**src/rtl/adc_cap_pkg.sv**
```systemverilog
// Shared sizing constants and the FSM state type for the ADC capture controller.
package adc_cap_pkg;
  localparam int N_CH_DEF   = 3;
  localparam int DATA_W_DEF = 32;
  localparam int ADDR_W_DEF = 11;
  localparam int BANK_W     = 2;
  localparam int BANK_DEPTH = 512;
  localparam int BANK_AW    = $clog2(BANK_DEPTH);
  localparam int N_BANKS    = 1 << BANK_W;

  typedef enum logic [1:0] {
    IDLE    = 2'd0,
    CAPTURE = 2'd1,
    DONE    = 2'd2
  } cap_state_t;
endpackage

```
**src/rtl/adc_cap_rr_arb.sv**
```systemverilog
// Round-robin arbiter: one-hot grant among pending requests, search starts
// one past the last accepted grant.
module adc_cap_rr_arb
  import adc_cap_pkg::*;
#(
  parameter int N_CH = N_CH_DEF
) (
  input  logic            clk,
  input  logic            rst,
  input  logic [N_CH-1:0] req,
  input  logic            advance,
  output logic [N_CH-1:0] grant
);
  localparam int PTR_W = (N_CH > 1) ? $clog2(N_CH) : 1;

  logic [PTR_W-1:0] last;
  logic [PTR_W-1:0] grant_idx;
  logic [PTR_W-1:0] idx;
  logic             found;

  always_comb begin
    grant     = '0;
    grant_idx = last;
    idx       = '0;
    found     = 1'b0;
    for (int i = 1; i <= N_CH; i++) begin
      idx = PTR_W'((int'(last) + i) % N_CH);
      if (!found && req[idx]) begin
        grant[idx] = 1'b1;
        grant_idx  = idx;
        found      = 1'b1;
      end
    end
  end

  // The pointer only moves when the top actually consumed the grant.
  always_ff @(posedge clk) begin
    if (rst) begin
      last <= PTR_W'(N_CH - 1);
    end else if (advance && found) begin
      last <= grant_idx;
    end
  end
endmodule

```
**src/rtl/adc_capture_ctrl.sv**
```systemverilog
// Captures decimated ADC samples from several channels into four banked
// SRAMs, one word per cycle, in one-shot or circular mode.
module adc_capture_ctrl
  import adc_cap_pkg::*;
#(
  parameter int N_CH   = N_CH_DEF,
  parameter int DATA_W = DATA_W_DEF,
  parameter int ADDR_W = ADDR_W_DEF
) (
  input  logic                     wb_clk_i,
  input  logic                     wb_rst_i,
  input  logic                     start_i,
  input  logic                     stop_i,
  input  logic [N_CH-1:0]          ch_en_i,
  input  logic                     circ_i,
  input  logic [ADDR_W-1:0]        len_i,
  input  logic [N_CH-1:0]          adc_dvalid_i,
  input  logic [N_CH*DATA_W-1:0]   adc_dat_i,
  output logic [N_BANKS-1:0]       mem_wenb_o,
  output logic [BANK_AW-1:0]       mem_waddr_o,
  output logic [DATA_W-1:0]        mem_data_o,
  output logic [3:0]               wmask_o,
  output logic                     busy_o,
  output logic                     done_o,
  output logic [ADDR_W-1:0]        wr_ptr_o,
  output logic [N_CH-1:0]          ovf_o
);
  cap_state_t        state;
  logic [ADDR_W-1:0] wr_ptr;
  logic [N_CH-1:0]   hold_full;
  logic [N_CH-1:0]   hold_next;
  logic [N_CH-1:0]   valid_en;
  logic [N_CH-1:0]   load;
  logic [N_CH-1:0]   ovf_set;
  logic [N_CH-1:0]   req;
  logic [N_CH-1:0]   grant;
  logic [DATA_W-1:0] hold_data [N_CH];
  logic [DATA_W-1:0] grant_data;
  logic              capture;
  logic              write_en;
  logic              last_word;
  logic [BANK_W-1:0] bank;

  assign capture   = (state == CAPTURE);
  assign valid_en  = adc_dvalid_i & ch_en_i & {N_CH{capture}};
  assign req       = hold_full & {N_CH{capture}};
  assign write_en  = capture && !stop_i && (|grant);
  // A granted hold drains this edge, so it may take a fresh sample without overflowing.
  assign hold_next = (hold_full & ~grant) | valid_en;
  assign load      = valid_en & (~hold_full | grant);
  assign ovf_set   = valid_en & hold_full & ~grant;
  assign last_word = (wr_ptr == len_i);
  assign bank      = wr_ptr[ADDR_W-1 -: BANK_W];
  assign wr_ptr_o  = wr_ptr;

  adc_cap_rr_arb #(
    .N_CH(N_CH)
  ) u_arb (
    .clk    (wb_clk_i),
    .rst    (wb_rst_i),
    .req    (req),
    .advance(write_en),
    .grant  (grant)
  );

  always_comb begin
    grant_data = '0;
    for (int c = 0; c < N_CH; c++) begin
      if (grant[c]) grant_data = hold_data[c];
    end
  end

  always_ff @(posedge wb_clk_i) begin
    for (int c = 0; c < N_CH; c++) begin
      if (load[c]) hold_data[c] <= adc_dat_i[c*DATA_W +: DATA_W];
    end
  end

  always_ff @(posedge wb_clk_i) begin
    if (wb_rst_i) begin
      state       <= IDLE;
      wr_ptr      <= '0;
      hold_full   <= '0;
      ovf_o       <= '0;
      busy_o      <= 1'b0;
      done_o      <= 1'b0;
      mem_wenb_o  <= '1;
      wmask_o     <= 4'h0;
      mem_waddr_o <= '0;
      mem_data_o  <= '0;
    end else begin
      done_o     <= 1'b0;
      mem_wenb_o <= '1;
      wmask_o    <= 4'h0;
      case (state)
        IDLE: begin
          if (start_i) begin
            state     <= CAPTURE;
            busy_o    <= 1'b1;
            wr_ptr    <= '0;
            ovf_o     <= '0;
            hold_full <= '0;
          end
        end
        CAPTURE: begin
          if (stop_i) begin
            state     <= IDLE;
            busy_o    <= 1'b0;
            hold_full <= '0;
          end else begin
            hold_full <= hold_next;
            ovf_o     <= ovf_o | ovf_set;
            if (write_en) begin
              mem_wenb_o  <= ~(N_BANKS'(1) << bank);
              mem_waddr_o <= wr_ptr[BANK_AW-1:0];
              mem_data_o  <= grant_data;
              wmask_o     <= 4'hF;
              if (last_word) begin
                done_o <= 1'b1;
                if (circ_i) begin
                  wr_ptr <= '0;
                end else begin
                  wr_ptr    <= wr_ptr + 1'b1;
                  state     <= DONE;
                  busy_o    <= 1'b0;
                  hold_full <= '0;
                end
              end else begin
                wr_ptr <= wr_ptr + 1'b1;
              end
            end
          end
        end
        DONE:    state <= IDLE;
        default: state <= IDLE;
      endcase
    end
  end
endmodule
```
**config.mk**
```make
export PLATFORM = ihp-sg13g2
export DESIGN_NAME = adc_capture_ctrl
export DESIGN_NICKNAME = d
export VERILOG_FILES = /design/src/rtl/adc_cap_pkg.sv /design/src/rtl/adc_cap_rr_arb.sv /design/src/rtl/adc_capture_ctrl.sv
export SDC_FILE = /design/constraint.sdc
export NUM_CORES = 1
export LEC_CHECK = 0
export ABC_AREA = 1
export BUFFER_PORTS_ARGS = -buffer_cell sg13g2_buf_4
export CAP_MARGIN = 20
export CELL_PAD_IN_SITES_DETAIL_PLACEMENT = 0
export CELL_PAD_IN_SITES_GLOBAL_PLACEMENT = 1
export CORE_UTILIZATION = 44
export DETAILED_ROUTE_END_ITERATION = 16
export PLACE_DENSITY = 0.82
export SLEW_MARGIN = 20
export SYNTH_ARGS = -nofsm -noshare
export SYNTH_HDL_FRONTEND = slang
export SYNTH_SLANG_ARGS = --single-unit
```
**constraint.sdc**
```tcl
create_clock -name wb_clk_i -period 2.12 [get_ports wb_clk_i]
set_clock_uncertainty 0.1 [all_clocks]
set_input_delay 0 -clock wb_clk_i [delete_from_list [all_inputs] [get_ports wb_clk_i]]
set_output_delay 0 -clock wb_clk_i [all_outputs]
set_load 0.01 [all_outputs]
```
# == After elaboration in Yosys (flattened, before gate mapping) ==
# Memory sizes are Yosys's and may differ from the RTL's.
# Cells that the tools add are included.
# op_classes
n_bitwise,18
reduce_logical,24
div,3
n_lt_le_gt_ge,6
mul,0
mux,58
shifts,1
eq_ne,8
n_addsub,4
# ops
op,n
modulo 32 x 3 -> 32 bit (second input constant),3
2-to-1 mux 32 bit,3
2-to-1 mux 11 bit,5
2-to-1 mux 3 bit,9
one-hot mux 11 bit (2 select lines),1
bitwise AND 3 bit,7
2-to-1 mux 1 bit,21
2-to-1 mux 2 bit,8
bitwise OR 3 bit,5
one-hot mux 3 bit (2 select lines),2
adder 11 x 1 -> 11 bit (second input constant),1
equality test 11 bit,1
less-than comparator 2 x 3 -> 1 bit (second input constant),3
logical AND 1 bit,8
AND reduction 4 bit,2
adder 2 x 2 -> 3 bit (second input constant),2
binary-select mux 1 bit (select 2 bit),3
demux 1 bit (select 2 bit),3
greater-or-equal comparator 2 x 1 -> 1 bit (second input constant),3
inequality test 3 x 2 -> 1 bit (second input constant),2
inverter 3 bit,2
AND reduction 3 bit,2
OR reduction 3 bit,2
AND reduction 5 bit,1
17 further kinds,23
# totals
wordCells,134
ram_bits,96
mem_count,1
input_bits,118
romBits,0
output_inout_bits,65
latch_bits,0
reg_bits,72
# memory_table
name,depth,word_bits,read_ports,rd_ports_with_merged_regs,wr,line,source
hold_data,3,32,3,0,3,adc_capture_ctrl.sv:37,logic [DATA_W-1:0] hold_data [N_CH];

# == Depth between registers and ports, before layout ==
# depth
depth_word,19
ltp_mapped,17

# == Hierarchy ==
# A second synthesis with hierarchy kept.
# unflattened
hier_cells,764
area_unflattened_um2,13774.9
# by_module_without_submodules
mod,cells_each,instances,area_each_um2
adc_capture_ctrl,712,1,13232.4
adc_cap_rr_arb,52,1,542.5

# == Worst setup path before layout ==
# OpenSTA, ideal clock, no wires.
# synth_path
path_kind,flip-flop to flip-flop
from,register state[0]
to,"register wr_ptr[9], in the netlist wr_ptr_o[9]"
path_slack_ns,0.568
synth_period_minus_slack_ns,1.552
t_arrival_ns,1.331
stages_incl_launch_ff,15
cell_sequence,dfrbpq_1 -> buf_8 -> nand3_1 -> nor2_1 -> nor2_2 -> nand3_1 -> nand2_1 -> nor2_2 -> nand3_1 -> nand2_2 -> buf_8 -> nand2_2 -> buf_8 -> a21oi_1 -> nor2b_1
# synth_via
elab_chain_len,15
word_cells_on_any_way,29
classes_between,eq/ne (4); mux (12); bitwise (3); reduce/logical (10)
# synth_lines
element,line,source
start: declaration,adc_capture_ctrl.sv:28,cap_state_t state;
start signal: assignment,adc_capture_ctrl.sv:81,state <= IDLE;
start signal: assignment,adc_capture_ctrl.sv:98,state <= CAPTURE;
start signal: assignment,adc_capture_ctrl.sv:107,state <= IDLE;
equality test 2 x 1 -> 1 bit,"adc_capture_ctrl.sv:44, adc_capture_ctrl.sv:95",
bitwise AND 3 bit,adc_capture_ctrl.sv:46,assign req = hold_full & {N_CH{capture}};
binary-select mux 1 bit (select 2 bit),adc_cap_rr_arb.sv:28,if (!found && req[idx]) begin
2-to-1 mux 1 bit (implied by the code),adc_cap_rr_arb.sv:28,
2-to-1 mux 1 bit,adc_cap_rr_arb.sv:28,
zero test 1 bit,adc_cap_rr_arb.sv:28,
logical AND 1 bit,adc_cap_rr_arb.sv:28,
2-to-1 mux 1 bit,adc_cap_rr_arb.sv:28,
zero test 1 bit,adc_cap_rr_arb.sv:28,
logical AND 1 bit,adc_cap_rr_arb.sv:28,
2-to-1 mux 3 bit,adc_cap_rr_arb.sv:28,
OR reduction 3 bit,adc_capture_ctrl.sv:47,assign write_en = capture && !stop_i && (|grant);
logical AND 1 bit,adc_capture_ctrl.sv:47,
inequality test 2 x 1 -> 1 bit (no line),-,
AND reduction 4 bit (no line),-,
end signal: assignment,adc_capture_ctrl.sv:123,wr_ptr <= wr_ptr + 1'b1;
end signal: assignment,adc_capture_ctrl.sv:129,wr_ptr <= wr_ptr + 1'b1;
end: declaration,adc_capture_ctrl.sv:29,logic [ADDR_W-1:0] wr_ptr;
# Parallel ways exist; a longest one is shown, timed or not. The select of a mux whose other input is x is not followed.
# A chain may end at the register's enable or synchronous reset.

# == Worst setup path after layout ==
# layout_path
from,register u_arb.last[0]
to,register mem_data_o[2]
# layout_via
elab_chain_len,14
word_cells_on_any_way,44
classes_between,add/sub (3); div (3); order compare (6); mux (20); bitwise (2); reduce/logical (10)
# layout_lines
element,line,source
start: declaration,adc_cap_rr_arb.sv:16,logic [PTR_W-1:0] last;
start signal: assignment,adc_cap_rr_arb.sv:39,last <= PTR_W'(N_CH - 1);
start signal: assignment,adc_cap_rr_arb.sv:41,last <= grant_idx;
adder 2 x 1 -> 3 bit,adc_cap_rr_arb.sv:27,idx = PTR_W'((int'(last) + i) % N_CH);
modulo 32 x 3 -> 32 bit,adc_cap_rr_arb.sv:27,
"less-than comparator 2 x 3 -> 1 bit (implied by the code), or another cell as far along",adc_cap_rr_arb.sv:29,grant[idx] = 1'b1;
logical AND 1 bit (implied by the code) / 2-to-1 mux 1 bit (equally long branches),"adc_cap_rr_arb.sv:29, adc_cap_rr_arb.sv:28",
2-to-1 mux 1 bit (on tied branches),"adc_cap_rr_arb.sv:29, adc_cap_rr_arb.sv:28",
demux 1 bit (select 2 bit) / zero test 1 bit (equally long branches),"adc_cap_rr_arb.sv:29, adc_cap_rr_arb.sv:28",
2-to-1 mux 3 bit / logical AND 1 bit (equally long branches),adc_cap_rr_arb.sv:28,
bitwise OR 3 bit (no line) / 2-to-1 mux 1 bit (equally long branches),-,
2-to-1 mux 3 bit / zero test 1 bit (equally long branches),adc_cap_rr_arb.sv:28,
bitwise OR 3 bit (no line) / logical AND 1 bit (equally long branches),-,
2-to-1 mux 3 bit (*),adc_cap_rr_arb.sv:28,
OR reduction 3 bit / 2-to-1 mux 32 bit (equally long branches),"adc_capture_ctrl.sv:47, adc_capture_ctrl.sv:69",
logical AND 1 bit / 2-to-1 mux 32 bit (equally long branches),"adc_capture_ctrl.sv:47, adc_capture_ctrl.sv:69",
AND reduction 3 bit (no line) / 2-to-1 mux 32 bit (equally long branches),-,
end signal: assignment,adc_capture_ctrl.sv:116,mem_data_o <= grant_data;
end: declaration,adc_capture_ctrl.sv:21,"output logic [DATA_W-1:0] mem_data_o,"
# Every way passes the cells marked *; elsewhere a longest branch is shown, timed or not. The select of a mux whose other input is x is not followed.

==> impl_summary.md <==
Route
The initial DRC count is between 200 and 300. The final routed wirelength across all metal layers is around 30000 um. For this run, design rule violations remaining after detail routing come to 0. After detailed routing, the number of vias per cell comes to ~5.0.

The count of nets left with antenna violations once routing finished came out at 0. The mean routed wirelength per cell is about 24 um. The routed layout has about 6200 vias. The first detailed-routing pass ran for 4 iterations. The Metal3 layer wire length in the routed design is around 13000 um. Wire segments on Metal4 add up to roughly 500 um in the final route. The wire length on Metal2 is around 16000 um.

Yosys
For this run, the register share of the synthesized area comes to 58.98%. For this run, the number of Yosys warnings is 2. The synthesized netlist contains 29 unique library cells. After synthesis the netlist holds a flip-flop and latch count of ~170.

The post-synthesis cell count is about 700. After synthesis the cells add up to between 10000 and 15000 sq um. The mean cell area of the mapped netlist is 19.72 sq um.

Critical path
The worst endpoint required time is roughly 2.3 ns. The worst reg2reg path depth is 14. The endpoint of the lowest-slack register-to-register path is mem_data_o[2]. STA classifies the critical path startpoint as a flip-flop. The kind of end point of the critical path is a flip-flop. The startpoint identified for the worst register-to-register timing path is u_arb.last[0].

In this run the worst path has a maximum fanout of 8. In this run the register-to-register setup slack is 0.16 ns. The category of the critical setup timing path is flip-flop to flip-flop. At the worst endpoint, the arrival time is 2.10 ns.

STA
Setup repair after global routing left no endpoint under its margin. The final period demand of the worst path is between 1.5 and 2 ns. In the finished design, the share of the clock period the worst path needs comes to around 93%.

Setup violations remaining at the end of the flow were counted as 0. The setup total negative slack is 0 ns. Timing would allow up to around 0.5 GHz. The number of hold violations in the final report is 0. Headroom to the max-slew limit came out at 85.92%. The number of max-fanout violations in the final report was 1.

For the pin with the worst max-slew slack, the measured transition is 0.3529 ns. Hold is met by about 0.036 ns. The number of max-slew violations in the final report was 0.

Floorplanning
The site row count is between 40 and 50. The die height is 211.5 um. For this configuration, the core starts out at a cell density of between 40 and 50%. The number of primary I/O pins is 183. The number of tap cells added at floorplan is 0. From left edge to right edge, the die measures 211.5 um. The core outline area is ~31000 sq um.

The die area is between 40000 and 50000 sq um.

Clocking
CTS built an H-tree with a depth of 5. The number of clock sinks seen by CTS is approximately 170. The clock latency on the worst-skew pair is around 0.37 ns. Clock-pin slew was measured on the worst setup and hold paths at approximately 0.03 ns. The clock tree root driver cell is buf_8.

The number of buffers created by CTS is between 40 and 50. The clock passes through at most 3 buffers. The clock tree from TritonCTS is done.

Power
The design draws about 0.009 W. The part of the total power dissipated in combinational logic is under 10%. The power per cell area is 427.5 nW/um^2. The switching power of the nets is ~0.0014 W.

Summed over all cells, the static leakage comes to 798.1 nW. The worst-case IR drop observed on VDD is 0.004506 V. The clock network burns roughly 36% of the power.

The share of total power dissipated in sequential elements is 55.5%. The cell-internal power is 0.007559 W. The switching part of the total is around 16%.

GRT
The number of antenna violations at the first check in global routing is 0. The via count of the first global-routing pass is ~6700. The global route total overflow is 0. The global-route usage over all layers is between 8 and 9%. The first global-routing pass estimated 45760 um of wire. The largest net degree at the start of global routing is 17.

Cells and area
The count of antenna diodes in the layout is 0. The finished cells cover around 21000 sq um. Cells with a size suffix above 1 make up 22.17% of the layout. The number of nets in the layout is 1342.

The area growth from synthesis to layout is 53.02%.

Placement
The cell area after placement is between 15000 and 20000 sq um. Routability-driven placement finished with a final weighted congestion of 0.5433. Detailed placement ended at an HPWL of 22540 um. Port buffering added 182 buffers.

Status
The flow ran to the end, but the final reports show violations. The checks that failed: max-fanout violations.

Hold path
The worst hold path was traced through 5 stages. The hold path startpoint is ch_en_i[2]. The endpoint of the worst hold-timing path is hold_data[0][93]. The worst hold path class is input port to flip-flop.

Job
The max-cap check violation count is 0.
flip-flops by register name, summed over array words and instances, names as in the netlist:
signal,flops
busy_o,1
done_o,1
hold_data,96
hold_full,3
mem_data_o,32
mem_waddr_o,9
mem_wenb_o,4
ovf_o,3
state,2
u_arb.last,2
wmask_o,1
wr_ptr_o,11
worst max-delay path, cell delays in order (launching register included):
cell and delay, ns:
dfrbpq_1 0.22, nand2_2 0.13, nand2_2 0.09, nor2_1 0.05
nor3_1 0.09, nand2_1 0.15, nor2_2 0.13, a21oi_2 0.12
nand3_1 0.09, nand2_2 0.13, inv_4 0.08, buf_1 0.13
buf_2 0.15, o21ai_1 0.08, a21oi_1 0.09
layout by cell type (no fill, tap or decap), types with 7 or more instances in the layout:
cell           count
buf_8             38
buf_16            16
a22oi_1           14
buf_1             43
nor2_1            54
nand3_1           21
o21ai_1           64
mux2_1            85
xnor2_1            7
inv_1             51
buf_4            185
dfrbpq_1         165
nand2_2            7
buf_2             14
nor2b_1           28
a221oi_1          21
tiehi            165
nand2_1           38
nand2b_1           7
dlygate4sd3_1    112
a21oi_1           62
layer usage:
| layer | global-route usage (%) | vias up | part of all wire [%] |
|---|---|---|---|
| Metal1 | - | 3425 | - |
| Metal2 | 22.22 | 2672 | 54 |
| Metal3 | 14.40 | 99 | 44 |
| Metal4 | 0.01977 | 0 | 1.7 |
| Metal5 | 0 | - | 0 |
layout make-up:
type                            count  area, sq um
Sequential cell                   165         8083
Multi-Input combinational cell    433         4799
Clock buffer                       49         1504
Clock inverter                      5        27.22
Tie cell                          165         1198
Inverter                           51        290.3
Fill cell                        1391         9658
Timing Repair Buffer              359         5071
worst max-delay path by stage:
stage / from / endpoint / slack [ns] / cells past startpoint
floorplan: state[0] / wr_ptr_o[9] / 0.57 / 14
global placement: state[0] / mem_data_o[15] / 0.18 / 14
detailed placement: state[0] / mem_data_o[25] / 0.13 / 12
CTS: state[0] / mem_data_o[25] / 0.12 / 12
global route: u_arb.last[0] / hold_data[0][85] / 0.01 / 17
finish: u_arb.last[0] / mem_data_o[2] / 0.16 / 14
through the flow:
stage	cells	worst slack [ns]	utilization, %
after floorplan	859	0.5682	-
after global placement	1060	0.1814	57.40
after detailed placement	1060	0.1285	57.40
after CTS	1226	0.1225	68.37
after global routing	1227	0.01105	68.47
final	1227	0.1588	68.47
cell families after synthesis:
logic type,share of synthesized area (%)
multiplexers,11.25
XOR/XNOR,1.271
other,0.05295
flip-flops,58.98
AND/OR/NAND/NOR,10.66
AO/OA/AOI/OAI,11.78
buffers and inverters,6.010
power by group through the flow:
stage	registers (W)	logic [W]	clock network, W
CTS	0.00498	0.000721	0.00330
floorplan	0.00494	0.000394	0
global placement	0.00500	0.000566	0
global route	0.00502	0.000788	0.00344
detailed placement	0.00501	0.000577	0
finish	0.00497	0.000727	0.00326
synthesized netlist by cell type:
cell,n,share of area [%]
a22oi_1,14,1.1
buf_2,9,0.60
nand4_1,2,0.16
nor2b_1,28,1.9
nand3b_1,3,0.28
xor2_1,5,0.53
inv_4,1,0.079
a221oi_1,21,2.2
a21oi_2,1,0.11
and3_1,3,0.28
o21ai_1,64,4.2
dfrbpq_1,165,59
nand3_1,21,1.4
nand2b_1,7,0.46
nor2_2,5,0.40
inv_2,4,0.21
nand2_1,38,2.0
buf_8,9,1.5
nand2_2,7,0.56
nor3_1,5,0.33
buf_1,21,1.1
nor4_1,1,0.079
nor2_1,54,2.9
a21oi_1,62,4.1
buf_4,6,0.64
mux2_1,85,11
inv_1,46,1.8
xnor2_1,7,0.74
tiehi,1,0.053
timing repair:
item,in CTS,in global routing
hold buffers,112,0
hold endpoints to repair,128,0
setup buffers,0,1
resized for setup,0,6
setup endpoints to repair,0,37
Note: power is estimated with default switching activity, not from simulation.
